==> config.mk <==
export PLATFORM = ihp-sg13g2
export DESIGN_NAME = ex_mem_reg_flat
export DESIGN_NICKNAME = d
export VERILOG_FILES = /design/src/rtl/ex_mem_reg_pkg.sv /design/src/rtl/ex_mem_reg_if.sv /design/src/rtl/ex_mem_reg_sat_counter.sv /design/src/rtl/ex_mem_reg.sv /design/src/flat_wrapper.sv
export SDC_FILE = /design/constraint.sdc
export NUM_CORES = 1
export LEC_CHECK = 0
export BUFFER_PORTS_ARGS = -buffer_cell sg13g2_buf_2
export CORE_ASPECT_RATIO = 2
export CORE_UTILIZATION = 35
export DETAILED_ROUTE_END_ITERATION = 16
export PLACE_DENSITY = 0.72
export SLEW_MARGIN = 0
export SYNTH_ARGS = -nofsm -noshare
export SYNTH_HDL_FRONTEND = slang
export SYNTH_HIERARCHICAL = 1
export SYNTH_SLANG_ARGS = --single-unit
==> constraint.sdc <==
create_clock -name clk -period 4.55 [get_ports clk]
set_clock_uncertainty 0.1 [all_clocks]
set_input_delay 0.2275 -clock clk [delete_from_list [all_inputs] [get_ports clk]]
set_output_delay 0.2275 -clock clk [all_outputs]
set_load 0.05 [all_outputs]
==> src/rtl/ex_mem_reg_pkg.sv <==
`default_nettype none
// ============================================================================
// Module   : ex_mem_reg_pkg
// Purpose  : Shared constants and control encoding for the EX/MEM stage.
// Revision : 1.0 - initial release
// ============================================================================
package ex_mem_reg_pkg;

  localparam logic [4:0] REG_RA   = 5'd31;
  localparam logic [4:0] REG_ZERO = 5'd0;

  // Counters narrower than 32 bits take their saturation value from the low bits.
  localparam logic [31:0] CNT_SAT_ALL = 32'hFFFF_FFFF;

  typedef struct packed {
    logic valid;
    logic regWrite;
    logic memToReg;
    logic memWrite;
  } ctrl_t;

  localparam ctrl_t CTRL_BUBBLE = '{valid: 1'b0, regWrite: 1'b0, memToReg: 1'b0, memWrite: 1'b0};

endpackage
`default_nettype wire

==> src/rtl/ex_mem_reg_if.sv <==
`default_nettype none
// ============================================================================
// Module   : ex_mem_if
// Purpose  : Execute-to-memory stage bus, including stage stall/flush control.
// Revision : 1.0 - initial release
// ============================================================================
interface ex_mem_if #(
  parameter int WIDTH = 32
);
  logic             stall;
  logic             flush;
  logic             evalid;
  logic             eregWrite;
  logic             ememToReg;
  logic             ememWrite;
  logic             ejal;
  logic [WIDTH-1:0] ealuOut;
  logic [WIDTH-1:0] ewriteData;
  logic [WIDTH-1:0] epc8;
  logic [4:0]       edestReg;

  logic             mvalid;
  logic             mregWrite;
  logic             mmemToReg;
  logic             mmemWrite;
  logic [WIDTH-1:0] maluOut;
  logic [WIDTH-1:0] mwriteData;
  logic [4:0]       mdestReg;
  logic             mfwdValid;

  modport master (
    output stall, flush, evalid, eregWrite, ememToReg, ememWrite, ejal,
           ealuOut, ewriteData, epc8, edestReg,
    input  mvalid, mregWrite, mmemToReg, mmemWrite, maluOut, mwriteData,
           mdestReg, mfwdValid
  );

  modport slave (
    input  stall, flush, evalid, eregWrite, ememToReg, ememWrite, ejal,
           ealuOut, ewriteData, epc8, edestReg,
    output mvalid, mregWrite, mmemToReg, mmemWrite, maluOut, mwriteData,
           mdestReg, mfwdValid
  );
endinterface
`default_nettype wire

==> src/rtl/ex_mem_reg_sat_counter.sv <==
`default_nettype none
// ============================================================================
// Module   : sat_counter
// Purpose  : Up-counter that sticks at all-ones; cleared only by reset.
// Revision : 1.0 - initial release
// ============================================================================
module sat_counter
  import ex_mem_reg_pkg::*;
#(
  parameter int CNT_W = 16
) (
  input  wire logic             clk,
  input  wire logic             rst,
  input  wire logic             inc,
  output logic      [CNT_W-1:0] count
);

  localparam logic [CNT_W-1:0] c_SAT = CNT_SAT_ALL[CNT_W-1:0];

  logic [CNT_W-1:0] r_count;

  always_ff @(posedge clk or posedge rst) begin
    if (rst) begin
      r_count <= '0;
    end else if (inc && (r_count != c_SAT)) begin
      r_count <= r_count + 1'b1;
    end
  end

  assign count = r_count;

endmodule
`default_nettype wire

==> src/rtl/ex_mem_reg.sv <==
`default_nettype none
// ============================================================================
// Module   : ex_mem_reg
// Purpose  : EX/MEM pipeline register with stall, flush, $zero write
//            suppression, jal link substitution and retire/bubble counters.
// Revision : 1.0 - initial release
// ============================================================================
module ex_mem_reg
  import ex_mem_reg_pkg::*;
#(
  parameter int WIDTH = 32,
  parameter int CNT_W = 16
) (
  input  wire logic             clk,
  input  wire logic             rst,
  ex_mem_if.slave               bus,
  output logic      [CNT_W-1:0] retireCnt,
  output logic      [CNT_W-1:0] bubbleCnt
);

  ctrl_t            r_ctrl;
  logic [WIDTH-1:0] r_aluOut;
  logic [WIDTH-1:0] r_writeData;
  logic [4:0]       r_destReg;

  logic  w_load;
  logic  w_take;
  logic  w_bubble;
  ctrl_t w_ctrl_next;

  // Flush overrides stall; an invalid instruction on a load is also a bubble.
  assign w_load   = !bus.flush && !bus.stall;
  assign w_take   = w_load && bus.evalid;
  assign w_bubble = bus.flush || (w_load && !bus.evalid);

  always_comb begin
    w_ctrl_next          = CTRL_BUBBLE;
    w_ctrl_next.valid    = 1'b1;
    w_ctrl_next.regWrite = (bus.eregWrite || bus.ejal) && (bus.edestReg != REG_ZERO);
    w_ctrl_next.memToReg = bus.ememToReg;
    w_ctrl_next.memWrite = bus.ememWrite;
  end

  always_ff @(posedge clk or posedge rst) begin
    if (rst) begin
      r_ctrl      <= CTRL_BUBBLE;
      r_aluOut    <= '0;
      r_writeData <= '0;
      r_destReg   <= REG_ZERO;
    end else if (w_bubble) begin
      r_ctrl      <= CTRL_BUBBLE;
      r_aluOut    <= '0;
      r_writeData <= '0;
      r_destReg   <= REG_ZERO;
    end else if (w_take) begin
      r_ctrl      <= w_ctrl_next;
      r_aluOut    <= bus.ejal ? bus.epc8 : bus.ealuOut;
      r_writeData <= bus.ewriteData;
      r_destReg   <= bus.edestReg;
    end
  end

  assign bus.mvalid     = r_ctrl.valid;
  assign bus.mregWrite  = r_ctrl.regWrite;
  assign bus.mmemToReg  = r_ctrl.memToReg;
  assign bus.mmemWrite  = r_ctrl.memWrite;
  assign bus.maluOut    = r_aluOut;
  assign bus.mwriteData = r_writeData;
  assign bus.mdestReg   = r_destReg;
  // Loads are excluded: their data is not available until after the memory stage.
  assign bus.mfwdValid  = r_ctrl.valid && r_ctrl.regWrite && !r_ctrl.memToReg
                          && (r_destReg != REG_ZERO);

  sat_counter #(.CNT_W(CNT_W)) u_retire_cnt (
    .clk   (clk),
    .rst   (rst),
    .inc   (w_take),
    .count (retireCnt)
  );

  sat_counter #(.CNT_W(CNT_W)) u_bubble_cnt (
    .clk   (clk),
    .rst   (rst),
    .inc   (w_bubble),
    .count (bubbleCnt)
  );

endmodule
`default_nettype wire

==> src/flat_wrapper.sv <==
// flat-port wrapper written by rule: the top's interface ports become plain ports
module ex_mem_reg_flat import ex_mem_reg_pkg::*;
#(
  parameter int WIDTH = 32,
  parameter int CNT_W = 16
)
  (clk, rst, retireCnt, bubbleCnt, bus_stall, bus_flush, bus_evalid, bus_eregWrite, bus_ememToReg, bus_ememWrite, bus_ejal, bus_ealuOut, bus_ewriteData, bus_epc8, bus_edestReg, bus_mvalid, bus_mregWrite, bus_mmemToReg, bus_mmemWrite, bus_maluOut, bus_mwriteData, bus_mdestReg, bus_mfwdValid);
  ex_mem_if #(.WIDTH(WIDTH)) bus_i ();
  input  wire logic clk;
  input  wire logic rst;
  output logic      [CNT_W-1:0] retireCnt;
  output logic      [CNT_W-1:0] bubbleCnt;
  input wire logic [$bits(bus_i.stall)-1:0] bus_stall;
  input wire logic [$bits(bus_i.flush)-1:0] bus_flush;
  input wire logic [$bits(bus_i.evalid)-1:0] bus_evalid;
  input wire logic [$bits(bus_i.eregWrite)-1:0] bus_eregWrite;
  input wire logic [$bits(bus_i.ememToReg)-1:0] bus_ememToReg;
  input wire logic [$bits(bus_i.ememWrite)-1:0] bus_ememWrite;
  input wire logic [$bits(bus_i.ejal)-1:0] bus_ejal;
  input wire logic [$bits(bus_i.ealuOut)-1:0] bus_ealuOut;
  input wire logic [$bits(bus_i.ewriteData)-1:0] bus_ewriteData;
  input wire logic [$bits(bus_i.epc8)-1:0] bus_epc8;
  input wire logic [$bits(bus_i.edestReg)-1:0] bus_edestReg;
  output wire logic [$bits(bus_i.mvalid)-1:0] bus_mvalid;
  output wire logic [$bits(bus_i.mregWrite)-1:0] bus_mregWrite;
  output wire logic [$bits(bus_i.mmemToReg)-1:0] bus_mmemToReg;
  output wire logic [$bits(bus_i.mmemWrite)-1:0] bus_mmemWrite;
  output wire logic [$bits(bus_i.maluOut)-1:0] bus_maluOut;
  output wire logic [$bits(bus_i.mwriteData)-1:0] bus_mwriteData;
  output wire logic [$bits(bus_i.mdestReg)-1:0] bus_mdestReg;
  output wire logic [$bits(bus_i.mfwdValid)-1:0] bus_mfwdValid;
  assign bus_i.stall = bus_stall;
  assign bus_i.flush = bus_flush;
  assign bus_i.evalid = bus_evalid;
  assign bus_i.eregWrite = bus_eregWrite;
  assign bus_i.ememToReg = bus_ememToReg;
  assign bus_i.ememWrite = bus_ememWrite;
  assign bus_i.ejal = bus_ejal;
  assign bus_i.ealuOut = bus_ealuOut;
  assign bus_i.ewriteData = bus_ewriteData;
  assign bus_i.epc8 = bus_epc8;
  assign bus_i.edestReg = bus_edestReg;
  assign bus_mvalid = bus_i.mvalid;
  assign bus_mregWrite = bus_i.mregWrite;
  assign bus_mmemToReg = bus_i.mmemToReg;
  assign bus_mmemWrite = bus_i.mmemWrite;
  assign bus_maluOut = bus_i.maluOut;
  assign bus_mwriteData = bus_i.mwriteData;
  assign bus_mdestReg = bus_i.mdestReg;
  assign bus_mfwdValid = bus_i.mfwdValid;
  ex_mem_reg #(.WIDTH(WIDTH), .CNT_W(CNT_W)) u_core (.clk(clk), .rst(rst), .bus(bus_i), .retireCnt(retireCnt), .bubbleCnt(bubbleCnt));
endmodule
==> run_results.csv, run 1 <==
group,metric,value,unit
setup_path,crit_fanout,8,
route,via_per_inst,5.69,
yosys,synth_seq_area_share,58.6,%
timing,min_period,1400,ps
setup_path,crit_slowest_cell,"nand3_1",
yosys,synthCells,511,
timing,worst_pin_slew,271,ps
pwr,power_frac_seq,54.6,%
yosys,netlist_area,0.00878,mm²
yosys,yosysMostFrequentCell,"dfrbpq_1",
setup_path,cp_slowest_stage_delay,220,ps
global_routing,antenna_found_initial,0,
placement,dp_hpwl,17200,µm
global_routing,grt_use_total,7.76,%
die,start_util,36.0,%
yosys,ys_ff_latch,105,
global_routing,grt_pass1_vias,4436,
finish,area_growth,37.8,%
pwr,pwr-share-comb,14.6,%
pwr,clockPowerShare,30.9,%
clock_network,cts_tree,"done",
setup_path,crit_family,"simple AND/OR/NAND/NOR gates",
pwr,swShare,22.1,%
yosys,synth_top_area_share,58.6,%
setup_path,path_cells,"buf_2 -> inv_2 -> nand3_1 -> inv_1 -> nand4_1 -> nor2_2 -> buf_1 -> nand3_1 -> mux2_1",
timing,rsz0062_at_grt,"false",
yosys,syn_area_per_cell,17.2,µm²
finish,antenna_cells,0,
clock_network,clkLatencyLatePin,300,ps
die,pin_count,216,
placement,io_buffer_count,215,
timing,hold_viol_final,0,
pwr,powerDensity,215,mW/mm²
yosys,synthTopCellsByCount,"dfrbpq_1 (105), nand2_1 (85), o21ai_1 (79), a21oi_1 (48), inv_1 (47)",
setup_path,path_common_cell,"nand3_1",
finish,fill_cells,1424,
setup_path,critical_path_class,"input pin to flip-flop",
route,num_vias,4590,
timing,fin_crit_sh,30.7,%
finish,regArea,0.00514,mm²
global_routing,grt_pass1_wl,32400,µm
yosys,ys_warn_count,6,
placement,routabilityCongestion,0.593,
route,wl_metal4,697,µm
pwr,ir_worst_vdd,1690,µV
die,rows,58,
clock_network,cts_made_buffers,17,
route,firstDrtPassIters,4,
job,maxCapViolCount,0,
route,dr_wl_metal3,9700,µm
pwr,leakage,850,nW
finish,drive_gt1_share,29.4,%
route,antenna_left,0,
timing,hold_slack,7.99,ps
die,chipHeight,259,µm
setup_path,critPathLaunchType,"input pin",
setup_path,worstPathArrival,1470,ps
die,dieArea,0.0381,mm²
yosys,ys.flop_type,"dfrbpq_1",
die,coreArea,0.0244,mm²
clock_network,cts_buffer_depth,2,
status,status,"complete, but fails checks",
clock_network,path_clk_slew,30,ps
finish,multiInputGateArea,0.00303,mm²
finish,layout.nets,912,
setup_path,required,4630,ps
global_routing,overflow,0,
timing,setup_viol_count_final,0,
timing,max_freq,717,MHz
global_routing,grt_max_degree,17,
pwr,switchingPower,0.576,mW
route,drc,0,
timing,max-slew-margin-rel,89.2,%
setup_path,cp-end-kind,"flip-flop",
timing,drv_fanout,1,
route,wl_metal2,11600,µm
pwr,power.internal,2.03,mW
die,taps,0,
status,violations,"fanout limit",
clock_network,h-tree-depth,4,
yosys,syn_nets,621,
timing,drv_slew,0,
die,die_w,147,µm
route,drt-initial-drc-count,185,
timing,tns,0,ps
setup_path,critPathBufInv,4,
clock_network,cts-root-buf,"buf_8",
clock_network,clock_sinks,105,
hold_path,hp-class,"input pin to flip-flop",
yosys,synth_area_leader_cell,"dfrbpq_1",
route,avgRoutedWirePerCell,27.3,µm
route,wl,22000,µm
yosys,yosys.cell_types.count,26,
yosys,synthTopCellsByArea,"dfrbpq_1 (59%), o21ai_1 (8.2%), nand2_1 (7.0%)",
-- power by group through the flow --
stage / clock network [mW] / registers [mW] / logic (mW)
4_1_cts: 0.824 / 1.42 / 0.382
3_3_place_gp: 0 / 1.43 / 0.359
2_1_floorplan: 0 / 1.55 / 0.107
6_report: 0.803 / 1.42 / 0.379
3_5_place_dp: 0 / 1.43 / 0.362
5_1_grt: 0.859 / 1.43 / 0.406
-- worst reg2reg max path: stages (launching register included) --
cell and delay, ps:
dfrbpq_1 210, nand4_1 250, nor3_1 280, nand4_1 270, o21ai_1 70
-- registers in the layout, summed over array words and instances, names as in the netlist --
signal and cells:
u_core/u_retire_cnt/count 16, u_core/bus.mregWrite 1, u_core/bus.maluOut 32, u_core/bus.mdestReg 5, u_core/bus.mwriteData 32, u_core/bus.mmemWrite 1, u_core/bus.mmemToReg 1, u_core/u_bubble_cnt/count 16
u_core/bus.mvalid 1
-- stage by stage --
stage	total power [mW]	cell area (µm²)	setup WS [ps]	utilization, %	cells
final	2.60	12100	3150	49.5	807
after global routing	2.69	12100	3050	49.5	807
after CTS	2.63	12100	3170	49.5	806
after detailed placement	1.79	10700	2860	44.0	748
after global placement	1.79	10700	2920	44.0	748
after floorplan	1.66	8780	2740	-	511
-- per-layer routing --
layer   track usage, %  share of wire (%)  up-vias
Metal5               0                  0        -
Metal3            11.5                 44      137
Metal2            20.6                 53     2094
Metal4               0                3.2        0
Metal1               -                  -     2359
-- logic make-up after synthesis --
logic type	after synthesis	synth area share, %
flip-flops	105	58.6
multiplexers	6	1.24
AO/OA/AOI/OAI	128	13.3
XOR/XNOR	12	1.98
buffers and inverters	74	6.90
AND/OR/NAND/NOR	186	18.0
-- timing repair --
item / 4_1_cts / 5_1_grt
hold buffers: 34 / 1
resized for setup: 0 / 0
setup buffers: 0 / 0
hold endpoints to repair: 34 / 1
-- cell usage in the layout, fill, tap and decap left out, types with 4 or more instances in the layout --
cell / n
a21oi_1: 48
and2_1: 5
buf_1: 47
buf_16: 16
buf_2: 215
dfrbpq_1: 105
dlygate4sd3_1: 35
inv_1: 54
mux2_1: 6
nand2_1: 85
nand2b_1: 4
nand3_1: 13
nand4_1: 19
nor2_1: 6
nor2b_1: 39
nor3_1: 5
o21ai_1: 79
xnor2_1: 12
-- path summary, 6_finish.rpt --
check | endpoint | depth (start not counted) | slack [ps] | startpoint
max in group asynchronous | u_core/bus.mwriteData[21]$_DFFE_PP0P_ | 6 | 3250 | rst
min in group asynchronous | u_core/u_bubble_cnt/count[0]$_DFFE_PP0P_ | 2 | 100 | rst
min reg2reg | u_core/bus.maluOut[7]$_DFFE_PP0P_ | 2 | 180 | u_core/bus.maluOut[7]$_DFFE_PP0P_
min | u_core/bus.mmemWrite$_DFFE_PP0P_ | 3 | 8 | bus_ememWrite
max | u_core/u_retire_cnt/count[14]$_DFFE_PP0P_ | 9 | 3150 | bus_stall
max reg2reg | u_core/u_bubble_cnt/count[1]$_DFFE_PP0P_ | 4 | 3240 | u_core/u_bubble_cnt/count[9]$_DFFE_PP0P_
-- final cells by class --
cell class	count	area share, %
Clock buffer	17	6.20
Clock inverter	7	0.315
Inverter	49	2.24
Sequential cell	105	42.5
Timing Repair Buffer	297	23.7
Multi-Input combinational cell	332	25.1
(Power assumes the default switching activity.)
==> inputs of run 2 (changes only) <==
ABC_AREA = 1   (was default)
PLACE_DENSITY = 0.71   (was 0.72)
clock period = 1.4 ns   (was 4.55 ns; I/O delays follow)
==> run_results.csv, run 2 <==
group,metric,value,unit
hold_path,hp-class,"input pin to flip-flop",
yosys,synthCells,641,
die,start_util,35.7,%
job,maxCapViolCount,0,
route,wl,25600,µm
finish,area_growth,53.9,%
clock_network,cts_tree,"done",
setup_path,crit_family,"simple AND/OR/NAND/NOR gates",
timing,rsz0062_at_grt,"true",
setup_path,crit_fanout,8,
timing,min_period,1510,ps
timing,drv_slew,0,
setup_path,path_cells,"nand2_2 -> nor3_2 -> nand4_1 -> nor3_2 -> nand3_1 -> nor3_2 -> nand3_1 -> buf_4 -> nand2_2 -> buf_8 -> nand2_1 -> nand2_1",
global_routing,overflow,0,
hold_path,min_path_cells,6,
route,num_vias,5466,
yosys,synthMuxAreaShare,0,%
finish,mostFrequentLayoutCells,"buf_2 (229), inv_1 (130), nand2_1 (127), dlygate4sd3_1 (110), o21ai_1 (110)",
yosys,synth_compound_area_share,11.1,%
pwr,ir_worst_vdd,16000,µV
clock_network,h-tree-depth,4,
pwr,power.internal,6.74,mW
yosys,ys_ff_latch,105,
finish,final_common_cell,"buf_2",
yosys,synth_top_area_share,53.6,%
die,pin_count,216,
setup_path,rrSetupSlack,-110,ps
placement,io_buffer_count,215,
placement,routabilityCongestion,0.582,
setup_path,critical_path_class,"flip-flop to flip-flop",
yosys,synthXorXnorAreaFrac,2.42,%
clock_network,clkLatencyLatePin,300,ps
global_routing,grt_pass1_vias,5511,
route,drc,0,
yosys,ys.flop_type,"dfrbpq_1",
die,coreArea,0.0269,mm²
clock_network,cts_buffer_depth,2,
pwr,clockPowerShare,31.3,%
yosys,synth_seq_area_share,53.6,%
yosys,syn_nets,751,
placement,dp_hpwl,18300,µm
setup_path,regToRegEndpoint,"u_core/u_bubble_cnt/count[8]$_DFFE_PP0P_",
clock_network,cts_made_buffers,17,
setup_path,worstPathArrival,1590,ps
pwr,finalPower,8.58,mW
yosys,ys_warn_count,6,
finish,instances_no_fill,1069,
die,rows,61,
yosys,syn_area_per_cell,15.0,µm²
yosys,synth_simple_gate_area_share,21.3,%
yosys,yosysMostFrequentCell,"nand2_1",
setup_path,rr_startpoint,"u_core/u_bubble_cnt/count[1]$_DFFE_PP0P_",
timing,worst_slack,-108,ps
clock_network,clock_sinks,105,
yosys,synthTopCellsByArea,"dfrbpq_1 (54%), nand2_1 (11%), o21ai_1 (10%)",
pwr,swShare,21.3,%
global_routing,antenna_found_initial,0,
setup_path,cp-end-kind,"flip-flop",
clock_network,path_clk_slew,30,ps
yosys,yosys.cell_types.count,22,
route,drt-initial-drc-count,234,
status,violations,"fanout limit, setup timing",
global_routing,grt_pass1_wl,39400,µm
setup_path,path_common_cell,"nor3_2",
global_routing,grt_max_degree,17,
finish,layout.nets,1168,
route,antenna_left,0,
timing,max-slew-margin-rel,90.2,%
timing,max_freq,663,MHz
timing,hold_viol_final,0,
yosys,synth_comb_area_leader,"simple AND/OR/NAND/NOR gates",
timing,worst_pin_slew,246,ps
die,taps,0,
yosys,synth_area_leader_cell,"dfrbpq_1",
status,status,"complete, but fails checks",
finish,antenna_cells,0,
setup_path,r2r_cells,12,
pwr,powerDensity,581,mW/mm²
global_routing,grt_use_total,8.62,%
die,dieArea,0.0409,mm²
setup_path,critPathBufInv,2,
yosys,netlist_area,0.00959,mm²
route,via_per_inst,5.11,
pwr,switchingPower,1.83,mW
pwr,power_frac_seq,51.5,%
setup_path,crit_slowest_cell,"dfrbpq_2",
hold_path,worstHoldStart,"bus_evalid",
yosys,synthTopCellsByCount,"nand2_1 (145), inv_1 (128), o21ai_1 (110), dfrbpq_1 (105), nand3_1 (38)",
timing,setup_viol_count_final,31,
die,chipHeight,269,µm
setup_path,critPathLaunchType,"flip-flop",
route,avgRoutedWirePerCell,24.0,µm
hold_path,hold_end,"u_core/bus.mdestReg[3]$_DFFE_PP0P_",
pwr,pwr-share-comb,17.1,%
timing,drv_fanout,1,
setup_path,required,1480,ps
finish,drive_gt1_share,30.0,%
timing,fin_crit_sh,108,%
placement,dpl.cell_count,922,
clock_network,cts-root-buf,"buf_8",
pwr,leakage,894,nW
route,firstDrtPassIters,4,
die,die_w,152,µm
setup_path,cp_slowest_stage_delay,190,ps
==> run 2: cell count changes in the layout (fill, tap and decap cells not counted), sizes merged, moves of 31 or more <==
| cell | previous run | this run |
|---|---|---|
| a21oi | 48 | 7 |
| dlygate4sd3 | 35 | 110 |
| nand2 | 85 | 170 |
| buf | 279 | 340 |
| inv | 56 | 136 |
| o21ai | 79 | 110 |
==> run 2: worst max-delay path by stage <==
stage	endpoint	cells past startpoint	from	slack, ps
3_5_place_dp	u_core/u_retire_cnt/count[10]$_DFFE_PP0P_	10	u_core/u_retire_cnt/count[2]$_DFFE_PP0P_	-90
2_1_floorplan	u_core/u_bubble_cnt/count[5]$_DFFE_PP0P_	11	u_core/u_bubble_cnt/count[1]$_DFFE_PP0P_	-490
5_1_grt	u_core/u_bubble_cnt/count[8]$_DFFE_PP0P_	12	u_core/u_bubble_cnt/count[1]$_DFFE_PP0P_	-240
3_3_place_gp	u_core/u_retire_cnt/count[5]$_DFFE_PP0P_	10	u_core/u_retire_cnt/count[1]$_DFFE_PP0P_	-30
4_1_cts	u_core/u_retire_cnt/count[0]$_DFFE_PP0P_	11	u_core/u_retire_cnt/count[1]$_DFFE_PP0P_	-90
6_report	u_core/u_bubble_cnt/count[8]$_DFFE_PP0P_	12	u_core/u_bubble_cnt/count[1]$_DFFE_PP0P_	-110
==> run 2: area by class of cell <==
class / count / area (µm²)
Fill cell: 1409 / 12100
Sequential cell: 105 / 5160
Timing Repair Buffer: 427 / 4650
Multi-Input combinational cell: 378 / 3410
Clock buffer: 23 / 793
Inverter: 129 / 717
Clock inverter: 7 / 38.1
==> run 2: cells by family (layout without fill, tap and decap cells) <==
kind of cell	Yosys count	after routing
xor+xnor	16	16
compound gates	117	117
buf+inv	158	586
simple gates	245	245
flops	105	105
==> run 2: power by group through the flow <==
stage,registers [mW],clock network [mW],logic [mW]
after floorplan,4.82,0,0.385
after global placement,4.45,0,1.19
after detailed placement,4.45,0,1.21
after CTS,4.42,2.75,1.43
after global routing,4.44,2.87,1.58
final,4.42,2.68,1.47
==> run 2: metrics by stage <==
step	cell area (µm²)	setup WS, ps	setup TNS (ps)	utilization [%]	hold WS [ps]
floorplan	9610	-486	-13990	-	51.3
global placement	12000	-31.6	-247	44.5	136
detailed placement	12000	-92.4	-1620	44.5	140
CTS	14700	-87.4	-2000	54.5	55.6
global route	14800	-242	-6710	54.9	83.4
finish	14800	-108	-2220	54.9	70.7
==> run 2: what timing repair did <==
| item | 4_1_cts | 5_1_grt |
|---|---|---|
| setup buffers | 3 | 5 |
| endpoints found under the hold margin | 80 | 1 |
| setup endpoints to repair | 31 | 33 |
| hold buffers | 110 | 1 |
| pin swaps | 2 | 4 |
| gates resized for setup | 14 | 16 |
==> run 2: worst register-to-register path: stages (launching register included) <==
cell and delay, ps:
dfrbpq_2 190, nand2_2 60, nor3_2 80, nand4_1 160, nor3_2 110, nand3_1 130, nor3_2 110, nand3_1 110
buf_4 100, nand2_2 60, buf_8 90, nand2_1 50, nand2_1 40
==> run 2: layer usage <==
layer	up-vias	track usage (%)	wire length [µm]	part of all wire (%)
Metal5	-	0	0	0
Metal4	0	0.289	697	2.7
Metal3	123	12.3	10600	41
Metal2	2436	23.3	14300	56
Metal1	2907	-	-	-
==> inputs of run 3 (changes only) <==
SETUP_SLACK_MARGIN = 0.4   (was default)
==> run_results.csv, run 3 (same netlist as run 2, synthesis figures left out) <==
group,metric,value,unit
clock_network,cts_tree,"done",
die,pin_count,216,
timing,worst_pin_slew,241,ps
route,via_per_inst,5.25,
status,violations,"hold timing, fanout limit, setup timing",
global_routing,antenna_found_initial,0,
clock_network,path_clk_slew,30,ps
finish,area_growth,57.6,%
clock_network,cts_hold_buf,107,
setup_path,critical_path_class,"flip-flop to flip-flop",
clock_network,h-tree-depth,4,
setup_path,critPathLaunchType,"flip-flop",
timing,max-slew-margin-rel,90.4,%
clock_network,cts_made_buffers,17,
placement,io_buffer_count,215,
clock_network,clock_sinks,105,
setup_path,r2r_cells,12,
pwr,powerDensity,571,mW/mm²
finish,fin_util,56.2,%
finish,mostFrequentLayoutCells,"buf_2 (233), nand2_1 (136), inv_1 (131), o21ai_1 (110), buf_1 (101)",
setup_path,worstPathArrival,1690,ps
finish,layout.nets,1200,
route,avgRoutedWirePerCell,24.7,µm
status,status,"complete, but fails checks",
placement,placed_cell_area,0.0120,mm²
route,wl_metal2,14500,µm
timing,hold_slack,-16.6,ps
finish,final_common_cell,"buf_2",
timing,setup_viol_count_final,32,
timing,hold_viol_final,1,
die,taps,0,
setup_path,crit_fanout,7,
timing,fin_crit_sh,114,%
placement,routabilityCongestion,0.584,
finish,regArea,0.00517,mm²
timing,max_freq,624,MHz
global_routing,grt_pass1_wl,40400,µm
route,wl_metal4,1230,µm
die,die_w,152,µm
route,dr_wl_metal3,11400,µm
finish,multiInputGateArea,0.00340,mm²
pwr,ir_worst_vdd,17000,µV
finish,antenna_cells,0,
setup_path,required,1480,ps
clock_network,clkLatencyLatePin,300,ps
timing,min_period,1600,ps
route,drc,0,
global_routing,overflow,0,
die,chipHeight,269,µm
placement,dp_hpwl,18700,µm
finish,instances_no_fill,1101,
clock_network,cts_buffer_depth,2,
pwr,leakage,872,nW
hold_path,hp-class,"input pin to flip-flop",
job,maxCapViolCount,0,
finish,fill_cells,1397,
finish,stdcell_area,0.0151,mm²
route,num_vias,5776,
die,dieArea,0.0409,mm²
route,top_layer,"Metal5",
route,wl,27200,µm
timing,worst_slack,-202,ps
timing,drv_fanout,1,
global_routing,grt_max_degree,17,
placement,dpl.cell_count,930,
setup_path,cp-end-kind,"flip-flop",
route,antenna_left,0,
clock_network,cts-root-buf,"buf_8",
die,start_util,35.7,%
global_routing,grt_use_total,8.86,%
route,drt-initial-drc-count,289,
die,rows,61,
die,coreArea,0.0269,mm²
timing,drv_slew,0,
hold_path,min_path_cells,5,
finish,drive_gt1_share,30.6,%
timing,rsz0062_at_grt,"true",
global_routing,grt_pass1_vias,5645,
route,firstDrtPassIters,4,
==> run 3: cell count changes in the layout (fill, tap and decap cells not counted), moves of 4 or more <==
cell	delta
dlygate4sd3_1	-23
dlygate4sd2_1	+20
buf_1	+17
buf_8	+9
nand2_1	+9
nand2_2	-9
buf_4	+5
buf_2	+4
dfrbpq_1	-4
dfrbpq_2	+4
==> run 3: final timing paths <==
path / start / endpoint / slack, ps
max reg2reg: u_core/u_retire_cnt/count[1]$_DFFE_PP0P_ / u_core/u_retire_cnt/count[3]$_DFFE_PP0P_ / -200
max: u_core/u_retire_cnt/count[1]$_DFFE_PP0P_ / u_core/u_retire_cnt/count[3]$_DFFE_PP0P_ / -200
max in group asynchronous: rst / u_core/u_bubble_cnt/count[5]$_DFFE_PP0P_ / 450
min: bus_eregWrite / u_core/bus.mregWrite$_DFFE_PP0P_ / -20
min in group asynchronous: rst / u_core/bus.mwriteData[8]$_DFFE_PP0P_ / 330
min reg2reg: u_core/bus.mwriteData[12]$_DFFE_PP0P_ / u_core/bus.mwriteData[12]$_DFFE_PP0P_ / 200
==> run 3: routing by layer <==
metal | vias to the layer above | track usage, %
Metal5 | - | 0
Metal4 | 2 | 0.444
Metal3 | 211 | 13.1
Metal2 | 2589 | 23.2
Metal1 | 2974 | -
==> run 3: power by group <==
group | internal (mW) | total, mW | switching (mW)
registers | 4.34 | 4.42 | 0.0836
clock network | 1.77 | 2.70 | 0.920
logic | 0.663 | 1.52 | 0.854
==> run 3: area by class of cell <==
| cell class | count | area share (%) |
|---|---|---|
| flip-flops and latches | 105 | 34.2 |
| clock buffers | 23 | 5.24 |
| clock inverters | 7 | 0.252 |
| repair buffers | 459 | 33.1 |
| multi-input cells | 378 | 22.5 |
| inverters | 129 | 4.75 |
==> run 3: timing repair <==
| item | 4_1_cts | 5_1_grt |
|---|---|---|
| gates resized for setup | 14 | 70 |
| setup endpoints to repair | 34 | 113 |
| setup buffers | 24 | 10 |
| pin swaps | 20 | 11 |
| hold endpoints to repair | 77 | 1 |
| gates cloned | 0 | 0 |
==> run 3: metrics by stage <==
| step | power (mW) | hold WS, ps | TNS (ps) | setup WS, ps |
|---|---|---|---|---|
| after floorplan | 5.20 | 51.3 | -13990 | -486 |
| after global placement | 5.65 | 135 | -267 | -16.3 |
| after detailed placement | 5.66 | 137 | -1890 | -101 |
| after CTS | 8.61 | -79.1 | -1910 | -99.4 |
| after global routing | 8.92 | -5.50 | -7430 | -296 |
| final | 8.63 | -16.6 | -4490 | -202 |
==> run 3: worst max-delay path, cell delays in order (launching register included) <==
cell	delay, ps
dfrbpq_2	190
nand2_2	80
nor3_2	110
nand4_1	180
nor3_2	120
nand3_1	130
nor3_2	100
nand3_1	120
buf_1	110
nand2_2	60
buf_8	100
nand2_2	50
nand2_1	40
